File: src/rtl/noc_pkg.sv
// Shared NoC definitions: packet layout and merge-node state encoding.
package noc_pkg;

   localparam int PKT_W   = 9;
   localparam int ADDR_HI = 8;
   localparam int ADDR_LO = 5;

   typedef logic [PKT_W-1:0] pkt_t;

   typedef enum logic {
      IDLE = 1'b0,
      BUSY = 1'b1
   } merge_state_t;

   // Destination address field of a packet; the merge node never alters it.
   function automatic logic [ADDR_HI-ADDR_LO:0] pkt_addr(input pkt_t p);
      return p[ADDR_HI:ADDR_LO];
   endfunction

endpackage

File: src/rtl/rr_arb2.sv
// Combinational two-way round-robin grant. A lone requester always wins;
// on contention the requester named by i_prio wins.
module rr_arb2
   import noc_pkg::*;
(
   input  logic [1:0] i_req,
   input  logic       i_prio,
   output logic [1:0] o_gnt,
   output logic       o_gnt_idx
);

   // Pick the winner from the request pair and the current priority.
   always_comb begin
      // NOTE: every output gets a default first so no path leaves it unassigned,
      // which would otherwise infer a latch.
      o_gnt     = 2'b00;
      o_gnt_idx = 1'b0;
      case (i_req)
         2'b01: begin
            o_gnt     = 2'b01;
            o_gnt_idx = 1'b0;
         end
         2'b10: begin
            o_gnt     = 2'b10;
            o_gnt_idx = 1'b1;
         end
         2'b11: begin
            o_gnt     = i_prio ? 2'b10 : 2'b01;
            o_gnt_idx = i_prio;
         end
         default: begin
            o_gnt     = 2'b00;
            o_gnt_idx = 1'b0;
         end
      endcase
   end

endmodule

File: src/rtl/merge2_arbiter.sv
// Two-input up-tree merge node. Accepts one packet at a time from In0/In1
// (round-robin on contention), then holds it on Out together with the
// winning port index on S until both have been handshaken.
module merge2_arbiter
   import noc_pkg::*;
#(
   parameter int W = PKT_W
) (
   input  logic         CLK,
   input  logic         _RESET,
   input  logic [W-1:0] In0_data,
   input  logic         In0_valid,
   output logic         In0_ready,
   input  logic [W-1:0] In1_data,
   input  logic         In1_valid,
   output logic         In1_ready,
   output logic [W-1:0] Out_data,
   output logic         Out_valid,
   input  logic         Out_ready,
   output logic         S_data,
   output logic         S_valid,
   input  logic         S_ready
);

   merge_state_t r_state;
   merge_state_t w_state_nxt;
   logic         r_prio;
   logic [W-1:0] r_out_data;
   logic         r_out_valid;
   logic         r_s_data;
   logic         r_s_valid;

   logic [1:0]   w_req;
   logic [1:0]   w_gnt;
   logic         w_gnt_idx;
   logic [1:0]   w_in_ready;
   logic         w_accept;
   logic         w_out_valid_nxt;
   logic         w_s_valid_nxt;
   logic [W-1:0] w_sel_data;

   assign w_req      = {In1_valid, In0_valid};
   assign w_sel_data = w_gnt_idx ? In1_data : In0_data;

   rr_arb2 u_arb (
      .i_req     (w_req),
      .i_prio    (r_prio),
      .o_gnt     (w_gnt),
      .o_gnt_idx (w_gnt_idx)
   );

   // Next state, input readies and next output-valid values. Readies look
   // only at state, prio and the input valids, never at Out_ready/S_ready.
   always_comb begin
      w_state_nxt     = r_state;
      w_in_ready      = 2'b00;
      w_accept        = 1'b0;
      w_out_valid_nxt = r_out_valid;
      w_s_valid_nxt   = r_s_valid;
      case (r_state)
         IDLE: begin
            // Readies are held low while reset is asserted.
            if (_RESET) begin
               w_in_ready = w_gnt;
            end
            w_accept = |w_in_ready;
            if (w_accept) begin
               w_state_nxt     = BUSY;
               w_out_valid_nxt = 1'b1;
               w_s_valid_nxt   = 1'b1;
            end
         end
         BUSY: begin
            // Out and S retire independently; leave BUSY once both are gone.
            w_out_valid_nxt = r_out_valid & ~Out_ready;
            w_s_valid_nxt   = r_s_valid & ~S_ready;
            if (!w_out_valid_nxt && !w_s_valid_nxt) begin
               w_state_nxt = IDLE;
            end
         end
         default: begin
            w_state_nxt = IDLE;
         end
      endcase
   end

   // State register.
   always_ff @(posedge CLK or negedge _RESET) begin
      // NOTE: sequential state uses non-blocking assignments so every flop
      // samples pre-edge values regardless of block ordering.
      if (!_RESET) begin
         r_state <= IDLE;
      end else begin
         r_state <= w_state_nxt;
      end
   end

   // Output registers and priority: capture winner on accept, retire valids
   // on handshakes. Reset drops any held packet.
   always_ff @(posedge CLK or negedge _RESET) begin
      if (!_RESET) begin
         r_prio      <= 1'b0;
         r_out_data  <= '0;
         r_out_valid <= 1'b0;
         r_s_data    <= 1'b0;
         r_s_valid   <= 1'b0;
      end else begin
         r_out_valid <= w_out_valid_nxt;
         r_s_valid   <= w_s_valid_nxt;
         if (w_accept) begin
            r_out_data <= w_sel_data;
            r_s_data   <= w_gnt_idx;
            r_prio     <= ~w_gnt_idx;
         end
      end
   end

   assign In0_ready = w_in_ready[0];
   assign In1_ready = w_in_ready[1];
   assign Out_data  = r_out_data;
   assign Out_valid = r_out_valid;
   assign S_data    = r_s_data;
   assign S_valid   = r_s_valid;

endmodule

File: config.mk
export PLATFORM = ihp-sg13g2
export DESIGN_NAME = merge2_arbiter
export DESIGN_NICKNAME = d
export VERILOG_FILES = /design/src/rtl/noc_pkg.sv /design/src/rtl/rr_arb2.sv /design/src/rtl/merge2_arbiter.sv
export SDC_FILE = /design/constraint.sdc
export NUM_CORES = 1
export LEC_CHECK = 0
export BUFFER_PORTS_ARGS = -buffer_cell sg13g2_buf_4
export CAP_MARGIN = 20
export CORE_AREA = 18 18 81 84
export CTS_CLUSTER_SIZE = 4
export DETAILED_ROUTE_END_ITERATION = 6
export DIE_AREA = 0 0 99 102
export PLACE_DENSITY = 0.74
export REMOVE_ABC_BUFFERS = 1
export SLEW_MARGIN = 20
export SYNTH_ARGS = -nofsm -noshare
export SYNTH_HDL_FRONTEND = slang
export SYNTH_SLANG_ARGS = --single-unit
File: constraint.sdc
create_clock -name CLK -period 0.8 [get_ports CLK]
set_input_delay 0.04 -clock CLK [delete_from_list [all_inputs] [get_ports CLK]]
set_output_delay 0.04 -clock CLK [all_outputs]
set_load 0.1 [all_outputs]
File: ihp-sg13g2_excerpts/config.mk
# Excerpt of ihp-sg13g2/config.mk
# The design's config.mk overrides what is set with ?=.
export DONT_USE_CELLS += \
sg13g2_lgcp_1 \
sg13g2_sighold \
sg13g2_slgcp_1 \
sg13g2_dfrbp_2
export CORE_MARGIN ?= 17.5
export PLACE_DENSITY ?= 0.65
export MIN_ROUTING_LAYER    ?= Metal2
export MAX_ROUTING_LAYER    ?= Metal5
File: ihp-sg13g2_excerpts/tech.lef
# Excerpt of ihp-sg13g2/lef/sg13g2_tech.lef
LAYER Metal1
  TYPE ROUTING ;
  DIRECTION HORIZONTAL ;
  PITCH 0.42 ;
  WIDTH 0.16 ;
END Metal1
LAYER Metal2
  TYPE ROUTING ;
  DIRECTION VERTICAL ;
  PITCH 0.48 ;
  WIDTH 0.20 ;
END Metal2
LAYER Metal3
  TYPE ROUTING ;
  DIRECTION HORIZONTAL ;
  PITCH 0.42 ;
  WIDTH 0.20 ;
END Metal3
LAYER Metal4
  TYPE ROUTING ;
  DIRECTION VERTICAL ;
  PITCH 0.48 ;
  WIDTH 0.20 ;
END Metal4
LAYER Metal5
  TYPE ROUTING ;
  DIRECTION HORIZONTAL ;
  PITCH 0.42 ;
  WIDTH 0.20 ;
END Metal5
# Excerpt of ihp-sg13g2/lef/sg13g2_stdcell.lef
SITE CoreSite
  CLASS CORE ;
  SIZE 0.48 BY 3.78 ;
END CoreSite
File: ihp-sg13g2_excerpts/setRC.tcl
# Excerpt of ihp-sg13g2/setRC.tcl
# Resistance in kohm and capacitance in pF, per um of wire. Final timing uses extracted values instead.
set_layer_rc -layer Metal2 -resistance 2.53519E-03 -capacitance 1.69121E-04
set_layer_rc -layer Metal3 -resistance 1.54329E-03 -capacitance 1.82832E-04
set_layer_rc -layer Metal4 -resistance 6.31424E-04 -capacitance 1.66454E-04
set_layer_rc -layer Metal5 -resistance 6.84051E-04 -capacitance 8.57431E-05
set_wire_rc -signal -resistance 2.07259E-03 -capacitance 1.73072E-04
set_wire_rc -clock -resistance 2.48603E-03 -capacitance 1.44812E-04
File: ihp-sg13g2_excerpts/cells.lib
/* An excerpt, not the whole library; the values are those that the flow read. Cells: for some kinds
   of gate, the type with the most instances after synthesis (run 1). It also covers part of the
   worst setup path after synthesis (run 1). Some of that path's arcs have their delay table, with
   only the index points near the path's slews and loads. Everything else is left out. */
/* ihp-sg13g2/lib/sg13g2_stdcell_typ_1p20V_25C.lib */
library (sg13g2_stdcell_typ_1p20V_25C) {
  delay_model : table_lookup;
  capacitive_load_unit (1,pf);
  leakage_power_unit : "1pW";
  time_unit : "1ns";
  voltage_unit : "1V";
  nom_temperature : 25;
  nom_voltage : 1.2;
  operating_conditions (sg13g2_stdcell_typ_1p20V_25C) {
    process : 1;
    temperature : 25;
    voltage : 1.2;
  }
  lu_table_template (TIMING_DELAY_7x7ds1) {
    variable_1 : input_net_transition;
    variable_2 : total_output_net_capacitance;
  }
  cell (sg13g2_a21oi_1) {
    area : 9.072;
    cell_leakage_power : 114.477;
    pin (Y) {
      direction : "output";
      function : "!((A1*A2)+B1)";
      max_capacitance : 0.3;
    }
    pin (A1) {
      direction : "input";
      capacitance : 0.00301392;
    }
    pin (A2) {
      direction : "input";
      capacitance : 0.00304949;
    }
    pin (B1) {
      direction : "input";
      capacitance : 0.00287829;
    }
  }
  cell (sg13g2_and2_1) {
    area : 9.072;
    cell_leakage_power : 137.61;
    pin (X) {
      direction : "output";
      function : "(A*B)";
      max_capacitance : 0.3;
    }
    pin (A) {
      direction : "input";
      capacitance : 0.00254256;
    }
    pin (B) {
      direction : "input";
      capacitance : 0.00253612;
    }
  }
  cell (sg13g2_buf_4) {
    area : 14.5152;
    pin (X) {
      direction : "output";
      function : "A";
      max_capacitance : 1.2;
      timing () {
        related_pin : "A";
        timing_sense : positive_unate;
        timing_type : combinational;
        cell_fall (TIMING_DELAY_7x7ds1) {
          index_1 ("0.0186, 0.0966");
          index_2 ("0.001, 0.0936, 0.156");
          values ( \
            "0.0624446, 0.126646, 0.162059", \
            "0.0998451, 0.165055, 0.200625" \
          );
        }
      }
    }
    pin (A) {
      direction : "input";
      capacitance : 0.00370215;
    }
  }
  cell (sg13g2_dfrbpq_1) {
    area : 48.9888;
    cell_leakage_power : 510.516;
    pin (Q) {
      direction : "output";
      function : "IQ";
      max_capacitance : 0.3;
      timing () {
        related_pin : "CLK";
        timing_sense : non_unate;
        timing_type : rising_edge;
        cell_fall (TIMING_DELAY_7x7ds1) {
          index_1 ("0.0186, 0.0966");
          index_2 ("0.001, 0.0234");
          values ( \
            "0.154285, 0.209118", \
            "0.191894, 0.246853" \
          );
        }
      }
    }
    pin (CLK) {
      direction : "input";
      capacitance : 0.00276968;
    }
    pin (D) {
      direction : "input";
      capacitance : 0.00141962;
    }
    pin (RESET_B) {
      direction : "input";
      capacitance : 0.00508666;
    }
    ff (IQ,IQN) {
      clear : "RESET_B'";
      clocked_on : "CLK";
      next_state : "D";
    }
  }
  cell (sg13g2_nand2b_1) {
    area : 9.072;
    pin (Y) {
      direction : "output";
      function : "!(!A_N*B)";
      max_capacitance : 0.3;
      timing () {
        related_pin : "A_N";
        timing_sense : positive_unate;
        timing_type : combinational;
        cell_fall (TIMING_DELAY_7x7ds1) {
          index_1 ("0.0186, 0.0966, 0.174");
          index_2 ("0.001, 0.0234");
          values ( \
            "0.0626503, 0.158686", \
            "0.0948581, 0.191487", \
            "0.11484, 0.211766" \
          );
        }
      }
    }
    pin (A_N) {
      direction : "input";
      capacitance : 0.00224218;
    }
    pin (B) {
      direction : "input";
      capacitance : 0.00302537;
    }
  }
  cell (sg13g2_nor3_2) {
    area : 16.3296;
    pin (Y) {
      direction : "output";
      function : "!(A+B+C)";
      max_capacitance : 0.6;
      timing () {
        related_pin : "B";
        timing_sense : negative_unate;
        timing_type : combinational;
        cell_rise (TIMING_DELAY_7x7ds1) {
          index_1 ("0.0186, 0.0966, 0.174");
          index_2 ("0.078, 0.1296");
          values ( \
            "0.406645, 0.633352", \
            "0.43628, 0.663492", \
            "0.46273, 0.689967" \
          );
        }
      }
    }
    pin (A) {
      direction : "input";
      capacitance : 0.00575969;
    }
    pin (B) {
      direction : "input";
      capacitance : 0.0057518;
    }
    pin (C) {
      direction : "input";
      capacitance : 0.00557185;
    }
  }
  cell (sg13g2_o21ai_1) {
    area : 9.072;
    cell_leakage_power : 126.64;
    pin (Y) {
      direction : "output";
      function : "!((A1+A2)*B1)";
      max_capacitance : 0.3;
      timing () {
        related_pin : "A2";
        timing_sense : negative_unate;
        timing_type : combinational;
        cell_fall (TIMING_DELAY_7x7ds1) {
          index_1 ("0.3294, 0.6408, 1.263");
          index_2 ("0.001, 0.0234");
          values ( \
            "0.0903018, 0.244209", \
            "0.105905, 0.314431", \
            "0.119384, 0.412472" \
          );
        }
      }
    }
    pin (A1) {
      direction : "input";
      capacitance : 0.00337155;
    }
    pin (A2) {
      direction : "input";
      capacitance : 0.0033406;
    }
    pin (B1) {
      direction : "input";
      capacitance : 0.00320963;
    }
  }
}
After elaboration in Yosys (flattened, before gate mapping) --
Index checks and enable logic that the tools add are counted.
Word-level totals: bits in registers 14, input port bits 24
Operators by class: muxes and demuxes 14, equal/unequal tests 4, reduce and logical (&&, ||, !) cells 4, bitwise operators 6
Operators with widths (count):
- $mux W9 | 1
- $mux W2 | 4
- $pmux W1 S2 | 4
- $pmux W2 S3 | 1
- $eq A2 B2 Y1 const B | 2
- $mux W1 | 4
- $not A1 Y1 | 4
- $and A1 B1 Y1 | 2
- $eq A2 B1 Y1 const B | 1
- $logic_not A1 Y1 | 2
- $ne A2 B2 Y1 const B | 1
- $reduce_or A2 Y1 | 1
- $logic_and A1 B1 Y1 | 1

Logic depth before layout (Yosys ltp) --
Gate-level depths: netlist (run 1).
depth in word-level cells 7, gate-level depth with buffers 4

By module --
A second synthesis (run 1) with hierarchy kept.
Second synthesis, totals: cells, all modules 57, area, all modules 1288.2 um^2
Modules (own cells, without submodules):
- merge2_arbiter | cells each 52, instances 1, area each 1248.3 um^2
- rr_arb2 | cells each 5, instances 1, area each 39.9 um^2

Worst setup path after synthesis (run 1) --
OpenSTA, ideal clock, no wires.
path type flip-flop to flip-flop, from register r_state, to register r_s_data (netlist: S_data), data required time 0.656 ns, cell stages (with the launch flop) 5, clock period less this slack 1.158 ns, library setup time 0.144 ns, data arrival time 1.014 ns, slack -0.358 ns, path through dfrbpq_1 nand2b_1 buf_4 nor3_2 o21ai_1
On the way: longest elaborated chain between the ends 1
RTL lines:
- from (decl) | RTL line merge2_arbiter.sv:25 | merge_state_t r_state;
- from (signal assigned) | RTL line merge2_arbiter.sv:94 | r_state <= w_state_nxt;
- $mux W1 | RTL line merge2_arbiter.sv:60 | case (r_state)
- to (signal assigned) | RTL line merge2_arbiter.sv:112 | r_s_data <= w_gnt_idx;
- to (decl) | RTL line merge2_arbiter.sv:30 | logic r_s_data;
Every way passes these cells. A chain may end at the register's enable or synchronous reset.

Worst setup path after layout (run 1) --
from register r_state, to register r_out_data[1] (netlist: Out_data[1])
On the way: longest elaborated chain between the ends 1
RTL lines:
- $mux W1 | RTL line merge2_arbiter.sv:60
- to (signal assigned) | RTL line merge2_arbiter.sv:111 | r_out_data <= w_sel_data;
- to (decl) | RTL line merge2_arbiter.sv:28 | logic [W-1:0] r_out_data;
Every way passes these cells.

Use of the excerpt's cells after synthesis (run 1) --
Instances and area:
- a21oi_1 | count 25, area 226.8 um^2
- dfrbpq_1 | count 14, area 685.8 um^2
- and2_1 | count 11, area 99.8 um^2
- o21ai_1 | count 10, area 90.7 um^2
- buf_4 | count 4, area 58.1 um^2
- nand2b_1 | count 4, area 36.3 um^2
- nor3_2 | count 1, area 16.3 um^2
- types not in the excerpt (10) | count 21, area 286.7 um^2
- all cells | count 90, area 1500.5 um^2

Slew, load and delay along the worst setup path after synthesis (run 1) --
OpenSTA, ideal clock, no wires.
Launch: path type flip-flop to flip-flop, launch clock arrival 0.0000 ns
Arc by arc:
- dfrbpq_1 | timing arc CLK->Q, edge in and out rise->fall, slew at the input 0.0000 ns, load capacitance 0.0197 pF, arc delay 0.1910 ns
- nand2b_1 | timing arc A_N->Y, edge in and out fall->fall, slew at the input 0.0680 ns, load capacitance 0.0036 pF, arc delay 0.0940 ns
- buf_4 | timing arc A->X, edge in and out fall->fall, slew at the input 0.0375 ns, load capacitance 0.0308 pF, arc delay 0.0922 ns
- nor3_2 | timing arc B->Y, edge in and out fall->rise, slew at the input 0.0386 ns, load capacitance 0.1035 pF, arc delay 0.5264 ns
- o21ai_1 | timing arc A2->Y, edge in and out rise->fall, slew at the input 0.6654 ns, load capacitance 0.0014 pF, arc delay 0.1105 ns
At the end point: data arrival time 1.0141 ns, data required time 0.6558 ns, slack -0.3584 ns

==> flow_summary.yaml, run 1 <==
run_status:
  status: "finished, violations left"
  violations: "negative setup slack"
floorplan:
  core_um2: 4010
  start_util_pct: 37.4
  ios: 38
  die_x_um: 99
  rows: 17
  die-area_um2: 10100
  die_h_um: 102
  tapCellCount: 0
cells_and_area:
  layout-drive-gt1-share_pct: 39.0
  final_area_um2: 2180
  final_common_cell: "buf_4"
  layout.nets: 172
  area_delta_synth_final_pct: 45.3
  diodes: 0
  final_cell_mix: "buf_4 (36), a21oi_1 (25), buf_1 (15)"
min_path:
  hold_path.class: "input port to register"
  hold_depth: 3
  holdCritStartpoint: "In0_data[1]"
placement:
  port_buffers: 37
  hpwl_um: 3020
  placed_area_um2: 2050
  gp_congestion: 0.491
  pre_cts_ws_ns: 0.00824
clock_tree:
  clock_path_buffers: 2
  cts.clk_slew.worst_paths_ns: 0.08
  clock_sinks: 14
  cts_tree: "done"
  clk_latency_ns: 0.18
  root_buffer: "buf_2"
  cts.hold.buffers_added: 0
  cts_made_buffers: 3
  htree_levels: 1
setup_path:
  crit_cells: 6
  setup.worst_path.class: "register to register"
  r2r_cells: 6
  crit_chain: "nand2b_1 -> buf_2 -> buf_1 -> buf_8 -> a221oi_1 -> a21oi_1"
  worstPathRequired_ns: 0.87
  cp_max_fo: 4
  cp.arrival_ns: 0.95
  reg2reg_from: "r_state"
  crit_buf_inv: 3
  cpPeakStageDelay_ns: 0.21
  start_kind: "register"
  cp_top_family: "buffers and inverters"
  crit_start: "r_state"
  setup.worst_path.end_class: "register"
  slowest_stage: "dfrbpq_2"
routing:
  final_antenna_net_count: 0
  routed_wirelength_um: 3790
  first_pass_iters: 4
  drc: 0
  routed_via_density: 5.82
  wl_per_cell_um: 26.0
  vias: 850
  drt_iter0_markers: 41
grt:
  grt_max_degree: 9
  grt_pass1_wl_um: 5760
  antenna_found_initial: 0
  gr-total-overflow: 0
  grt.total_usage_pct: 5.19
  grt_pass1_vias: 897
synth:
  synth_area_leaders: "dfrbpq_1 (46%), a21oi_1 (15%), a221oi_1 (8.7%)"
  yosys_register_bits: 14
  synthDistinctLibCells: 17
  synth_top_area_cell: "dfrbpq_1"
  syn_area_um2: 1500
  synth_top_area_share_pct: 45.7
  synth-warning-count: 1
  synth_cells: 90
  postSynthAreaPerCell_um2: 16.7
  synth-seq-area-share_pct: 45.7
power_and_ir_drop:
  p_leak_nw: 131
  peakVddDrop_uv: 11300
  powerDensity_nw_per_um2: 1780
timing:
  rsz0062_at_grt: "true"
  worst_pin_slew_ns: 0.163
  period_needed_ns: 0.885
  hold_viol_final: 0
  timing.final.crit_share_pct: 111
  fmax_mhz: 1130
  slew-limit-headroom_pct: 93.5
  finalClockSkew_ns: 0.00576
  layout_setup_ws_ns: -0.0850
  setup_tns_ns: -0.396
  setup_viol: 6
  drv_fanout: 0
  slew_violations: 0
run:
  cap_violations: 0
repair_timing:
action	in CTS	in global routing
endpoints found under the setup margin	7	12
pin swaps	4	6
cloned	0	0
setup buffers	4	3
resized for setup	4	7
cell type report:
class | instances | area (µm²)
inverters | 4 | 29.0
clock buffers | 3 | 27.2
fillers | 234 | 1830
repair buffers | 60 | 771
multi-input cells | 65 | 666
flip-flops and latches | 14 | 688
layer usage:
layer   GRT usage (%)  routed length [µm]  vias to the layer above  part of all wire, %
Metal1              -                   -                      456                    -
Metal2           13.5                2180                      385                   58
Metal4              0                  31                        0                 0.82
Metal3           7.80                1570                        9                   42
Metal5              0                   0                        -                    0
synthesized netlist by cell type:
library cell / instances
or2_2: 1
dfrbpq_1: 14
a221oi_1: 9
inv_1: 2
nand3_1: 1
a21oi_1: 25
buf_4: 4
nor3_2: 1
nor2b_2: 1
and2_1: 11
a21oi_2: 1
nor2b_1: 1
o21ai_1: 10
inv_2: 1
buf_8: 3
nand2b_1: 4
inv_4: 1
worst paths after layout:
kind                                    end  slack [ns]
worst max register to register  Out_data[1]       -0.08
max in group asynchronous       Out_data[7]        0.29
worst min-delay path            Out_data[1]        0.03
min in group asynchronous       Out_data[5]        0.08
worst min register to register  Out_data[5]        0.30
worst max-delay path            Out_data[1]       -0.08
worst register-to-register path: cells and delay by family (launching register included):
kind	cells	stage delay, ns
AO/OA/AOI/OAI	2	0.21
AND/OR/NAND/NOR	1	0.09
flip-flops	1	0.21
buffers and inverters	3	0.27
metrics by stage:
step	hold WS, ns	std cells	util [%]	total power, mW
5_1_grt	0.0174	146	54.4	4.05
4_1_cts	0.0251	145	53.1	3.82
3_3_place_gp	0.214	138	51.2	3.55
6_report	0.0286	146	54.4	3.89
2_1_floorplan	0.137	83	-	2.89
3_5_place_dp	0.214	138	51.2	3.57
sequential cells by signal, summed over array words and instances, names as in the netlist:
register,count
Out_data,9
Out_valid,1
S_data,1
S_valid,1
r_prio,1
r_state,1
power breakdown:
group / switching (mW) / total (mW) / internal [mW]
Sequential: 0.131 / 1.52 / 1.39
Combinational: 1.49 / 2.15 / 0.658
Clock: 0.141 / 0.217 / 0.0758
cells by family after synthesis:
| logic type | Yosys count | synth area share (%) |
|---|---|---|
| DFF | 14 | 45.7 |
| and+or+nand+nor | 20 | 12.9 |
| buffers and inverters | 11 | 10.5 |
| AOI/OAI and AO/OA | 45 | 30.8 |
Power figures use the tool's default switching activity.
==> run 2, diff against run 1 <==
- SKIP_LAST_GASP: default -> 1
==> flow_summary.yaml, run 2 (synthesized netlist as in run 1, its figures left out) <==
run_status:
  status: "finished, violations left"
  violations: "negative setup slack"
grt:
  grt.total_usage_pct: 5.19
  gr-total-overflow: 0
  grt_pass1_wl_um: 5760
  grt_pass1_vias: 897
  antenna_found_initial: 0
  grt_max_degree: 9
clock_tree:
  cts_made_buffers: 3
  clk_latency_ns: 0.18
  root_buffer: "buf_2"
  cts.hold.buffers_added: 0
  clock_sinks: 14
  htree_levels: 1
  cts.clk_slew.worst_paths_ns: 0.08
  cts_tree: "done"
  clock_path_buffers: 2
power_and_ir_drop:
  power_switching_mw: 1.76
  p_clk_share_pct: 5.6
  peakVddDrop_uv: 11400
  combPwrFrac_pct: 55.2
  powerDensity_nw_per_um2: 1780
  p_int_mw: 2.13
  p_sw_share_pct: 45.3
  total_power_mw: 3.89
  seq_power_share_pct: 39.2
  p_leak_nw: 131
timing:
  setup_viol: 6
  slew-limit-headroom_pct: 93.5
  finalClockSkew_ns: 0.00550
  timing.final.crit_share_pct: 110
  period_needed_ns: 0.876
  drv_fanout: 0
  hold_viol_final: 0
  slew_violations: 0
  holdWs_ns: 0.0289
  layout_setup_ws_ns: -0.0760
  rsz0062_at_grt: "true"
  worst_pin_slew_ns: 0.163
  fmax_mhz: 1140
cells_and_area:
  final_cell_mix: "buf_4 (36), a21oi_1 (25), buf_1 (15)"
  largest_register_ffs: 9
  layout.nets: 172
  final_common_cell: "buf_4"
  seqCellArea_um2: 688
  num-fill-cells: 234
  diodes: 0
  layout.cells.non_filler: 146
  multi_input_area_um2: 666
  area_delta_synth_final_pct: 45.3
  layout-drive-gt1-share_pct: 39.0
floorplan:
  start_util_pct: 37.4
  die_x_um: 99
  rows: 17
  ios: 38
  core_um2: 4010
  die_h_um: 102
  die-area_um2: 10100
  tapCellCount: 0
min_path:
  hold_path.class: "input port to register"
  min_to: "Out_data[4]"
  holdCritStartpoint: "In0_data[4]"
  hold_depth: 3
routing:
  wl_per_cell_um: 26.0
  routed_wirelength_um: 3800
  metal4_length_um: 12
  routed_via_density: 5.79
  wl_metal2_um: 2210
  metal3_wirelength_um: 1570
  drt_iter0_markers: 36
  vias: 846
  final_antenna_net_count: 0
  first_pass_iters: 4
  drc: 0
placement:
  pre_cts_ws_ns: 0.00824
  gp_congestion: 0.491
  port_buffers: 37
  dp.cells: 138
  hpwl_um: 3020
setup_path:
  reg2reg_from: "r_state"
  worst-r2r-setup-slack_ns: -0.08
  start_kind: "register"
  r2r_cells: 6
  worstPathRequired_ns: 0.87
  setup.worst_path.end_class: "register"
  crit_chain: "nand2b_1 -> buf_2 -> buf_1 -> buf_8 -> a221oi_1 -> a21oi_1"
  r2r-end: "Out_data[1]"
  cp.arrival_ns: 0.94
  cp_max_fo: 4
  setup.worst_path.class: "register to register"
  slowest_stage: "dfrbpq_2"
  cpPeakStageDelay_ns: 0.21
run:
  cap_violations: 0
run 2: repair_timing:
action,CTS,global route
resized for setup,4,7
setup buffers,4,3
setup endpoints to repair,7,12
pin swaps,2,7
cloned,0,0
run 2: power by group through the flow:
stage	clock (mW)	sequential, mW	combinational (mW)
2_1_floorplan	0	2.51	0.381
3_3_place_gp	0	1.54	2.01
3_5_place_dp	0	1.55	2.02
4_1_cts	0.218	1.53	2.07
5_1_grt	0.242	1.55	2.26
6_report	0.216	1.52	2.15
run 2: cell type report:
cell class                 count  area share, %
inverter                       4           1.33
timing repair buffer          60           35.4
clock buffer                   3           1.25
sequential                    14           31.5
multi-input combinational     65           30.5
run 2: worst max path at each step:
stage	endpoint	startpoint	depth (start not counted)
2_1_floorplan	S_data	r_state	3
3_3_place_gp	Out_data[7]	r_prio	4
3_5_place_dp	Out_data[0]	r_prio	4
4_1_cts	In0_ready	r_state	4
5_1_grt	In0_ready	r_state	4
6_report	Out_data[1]	r_state	6
run 2: per-stage QoR:
stage	util [%]	cell area (µm²)	setup TNS, ns
after floorplan	-	1370	-0.782
after CTS	53.1	2130	-0.0944
final	54.4	2180	-0.385
after detailed placement	51.2	2050	0
after global routing	54.4	2180	-0.936
after global placement	51.2	2050	0
run 2: metal layers:
layer	vias up	global-route usage, %	share of wire (%)
Metal5	-	0	0
Metal4	0	0	0.32
Metal3	6	7.80	41
Metal2	384	13.5	58
Metal1	456	-	-
run 2: critical path: cells and delay by family, from the launching register on:
kind | cells | cell delay, ns
flip-flops | 1 | 0.21
AND/OR/NAND/NOR | 1 | 0.09
AO/OA/AOI/OAI | 2 | 0.20
buffers and inverters | 3 | 0.27
==> run 3, diff against run 2 <==
--- a/config.mk
+++ b/config.mk
@@ -12,4 +12,5 @@
 export DETAILED_ROUTE_END_ITERATION = 6
 export DIE_AREA = 0 0 99 102
+export MAX_ROUTING_LAYER = Metal4
 export PLACE_DENSITY = 0.74
 export REMOVE_ABC_BUFFERS = 1
@@ -19,2 +20,3 @@
 export SYNTH_HDL_FRONTEND = slang
 export SYNTH_SLANG_ARGS = --single-unit
+export TNS_END_PERCENT = 10
==> constraint.sdc (replaced) <==
create_clock -name CLK -period 0.8 [get_ports CLK]
set_input_delay 0.04 -clock CLK [delete_from_list [all_inputs] [get_ports CLK]]
set_output_delay 0.04 -clock CLK [all_outputs]
set_load 0.005 [all_outputs]
==> flow_summary.yaml, run 3 (synthesized netlist as in run 1, its figures left out) <==
placement:
  gp_congestion: 0.610
  port_buffers: 37
  placed_area_um2: 2050
  hpwl_um: 3070
cells_and_area:
  layout.nets: 170
  largest_register_ffs: 9
  final_area_um2: 2100
  diodes: 0
  area_delta_synth_final_pct: 40.3
  num-fill-cells: 233
  layout-drive-gt1-share_pct: 36.1
  final_cell_mix: "buf_4 (38), a21oi_1 (25), buf_1 (16)"
  final_common_cell: "buf_4"
  fin_util_pct: 52.5
grt:
  grt.total_usage_pct: 7.53
  gr-total-overflow: 0
  antenna_found_initial: 0
  grt_pass1_vias: 905
  grt_max_degree: 9
  grt_pass1_wl_um: 6100
run:
  cap_violations: 0
setup_path:
  setup.worst_path.class: "register to primary output"
  setup.worst_path.end_class: "primary output"
  start_kind: "register"
  r2r_cells: 4
  cp.arrival_ns: 0.80
  cp_max_fo: 5
  worstPathRequired_ns: 0.76
timing:
  slew_violations: 0
  setup_tns_ns: -0.0995
  hold_viol_final: 0
  layout_setup_ws_ns: -0.0435
  fmax_mhz: 1190
  finalClockSkew_ns: 0.00662
  period_needed_ns: 0.843
  setup_viol: 4
  slew-limit-headroom_pct: 92.9
  drv_fanout: 0
  worst_pin_slew_ns: 0.179
  timing.final.crit_share_pct: 105
  rsz0062_at_grt: "true"
clock_tree:
  clk_latency_ns: 0.18
  cts_tree: "done"
  root_buffer: "buf_2"
  htree_levels: 1
  cts_made_buffers: 3
  clock_sinks: 14
  clock_path_buffers: 2
  cts.clk_slew.worst_paths_ns: 0.08
floorplan:
  ios: 38
  die_h_um: 102
  die-area_um2: 10100
  die_x_um: 99
  core_um2: 4010
  start_util_pct: 37.4
  rows: 17
  tapCellCount: 0
min_path:
  hold_path.class: "input port to register"
  hold_depth: 3
power_and_ir_drop:
  powerDensity_nw_per_um2: 1290
  p_leak_nw: 135
  peakVddDrop_uv: 8120
run_status:
  status: "finished, violations left"
  violations: "negative setup slack"
routing:
  routed_via_density: 5.81
  wl_per_cell_um: 25.9
  routed_wirelength_um: 3730
  vias: 837
  drc: 0
  first_pass_iters: 4
  final_antenna_net_count: 0
  drt_iter0_markers: 36
==> run 3: cell types whose count changed in the layout (fill, tap and decap cells not counted), sizes merged <==
cell | before | now
buf | 63 | 61
==> run 3: layout make-up <==
class	count	area (µm²)	area share, %
timing repair buffer	58	704	33.4
sequential	14	688	32.7
multi-input combinational	65	657	31.2
inverter	4	29.0	1.38
clock buffer	3	27.2	1.29
==> run 3: power breakdown <==
part           switching (mW)  internal, mW
Sequential              0.128          1.39
Combinational           0.417         0.557
Clock                   0.142        0.0759
Total                   0.688          2.02
==> run 3: repair_timing <==
item	4_1_cts	5_1_grt
gates resized for setup	0	3
hold buffers	0	0
setup buffers	3	0
pin swaps	1	0
setup endpoints to repair	7	12
==> run 3: final timing paths <==
check | startpoint | endpoint | slack, ns
min | In0_data[8] | Out_data[8] | 0.02
min in group asynchronous | _RESET | Out_data[1] | 0.22
max | r_state | In0_ready | -0.04
max reg2reg | r_prio | Out_data[0] | -0.03
min reg2reg | Out_data[0] | Out_data[0] | 0.30
max in group asynchronous | _RESET | Out_data[7] | 0.32
==> run 3: worst max-delay path, stage by stage (launching register included) <==
cell and delay, ns:
dfrbpq_2 0.21, nand2b_1 0.09, buf_2 0.11, nor3_2 0.10, buf_4 0.12
==> run 3: stage by stage <==
step	cells	setup WS [ns]	total power, mW	hold slack [ns]
after detailed placement	138	-0.0132	2.50	0.215
after CTS	144	-0.0782	2.72	0.0147
after floorplan	83	0.0680	1.85	0.137
final	144	-0.0435	2.71	0.0229
after global placement	138	0.0553	2.47	0.213
after global routing	144	-0.134	2.89	0.0131
==> run 3: metal layers <==
| metal | GRT usage (%) | wire [µm] | up-vias |
|---|---|---|---|
| Metal3 | 7.73 | 1500 | 26 |
| Metal1 | - | - | 453 |
| Metal2 | 14.5 | 2060 | 358 |
| Metal5 | - | 0 | - |
| Metal4 | 0.282 | 166 | 0 |
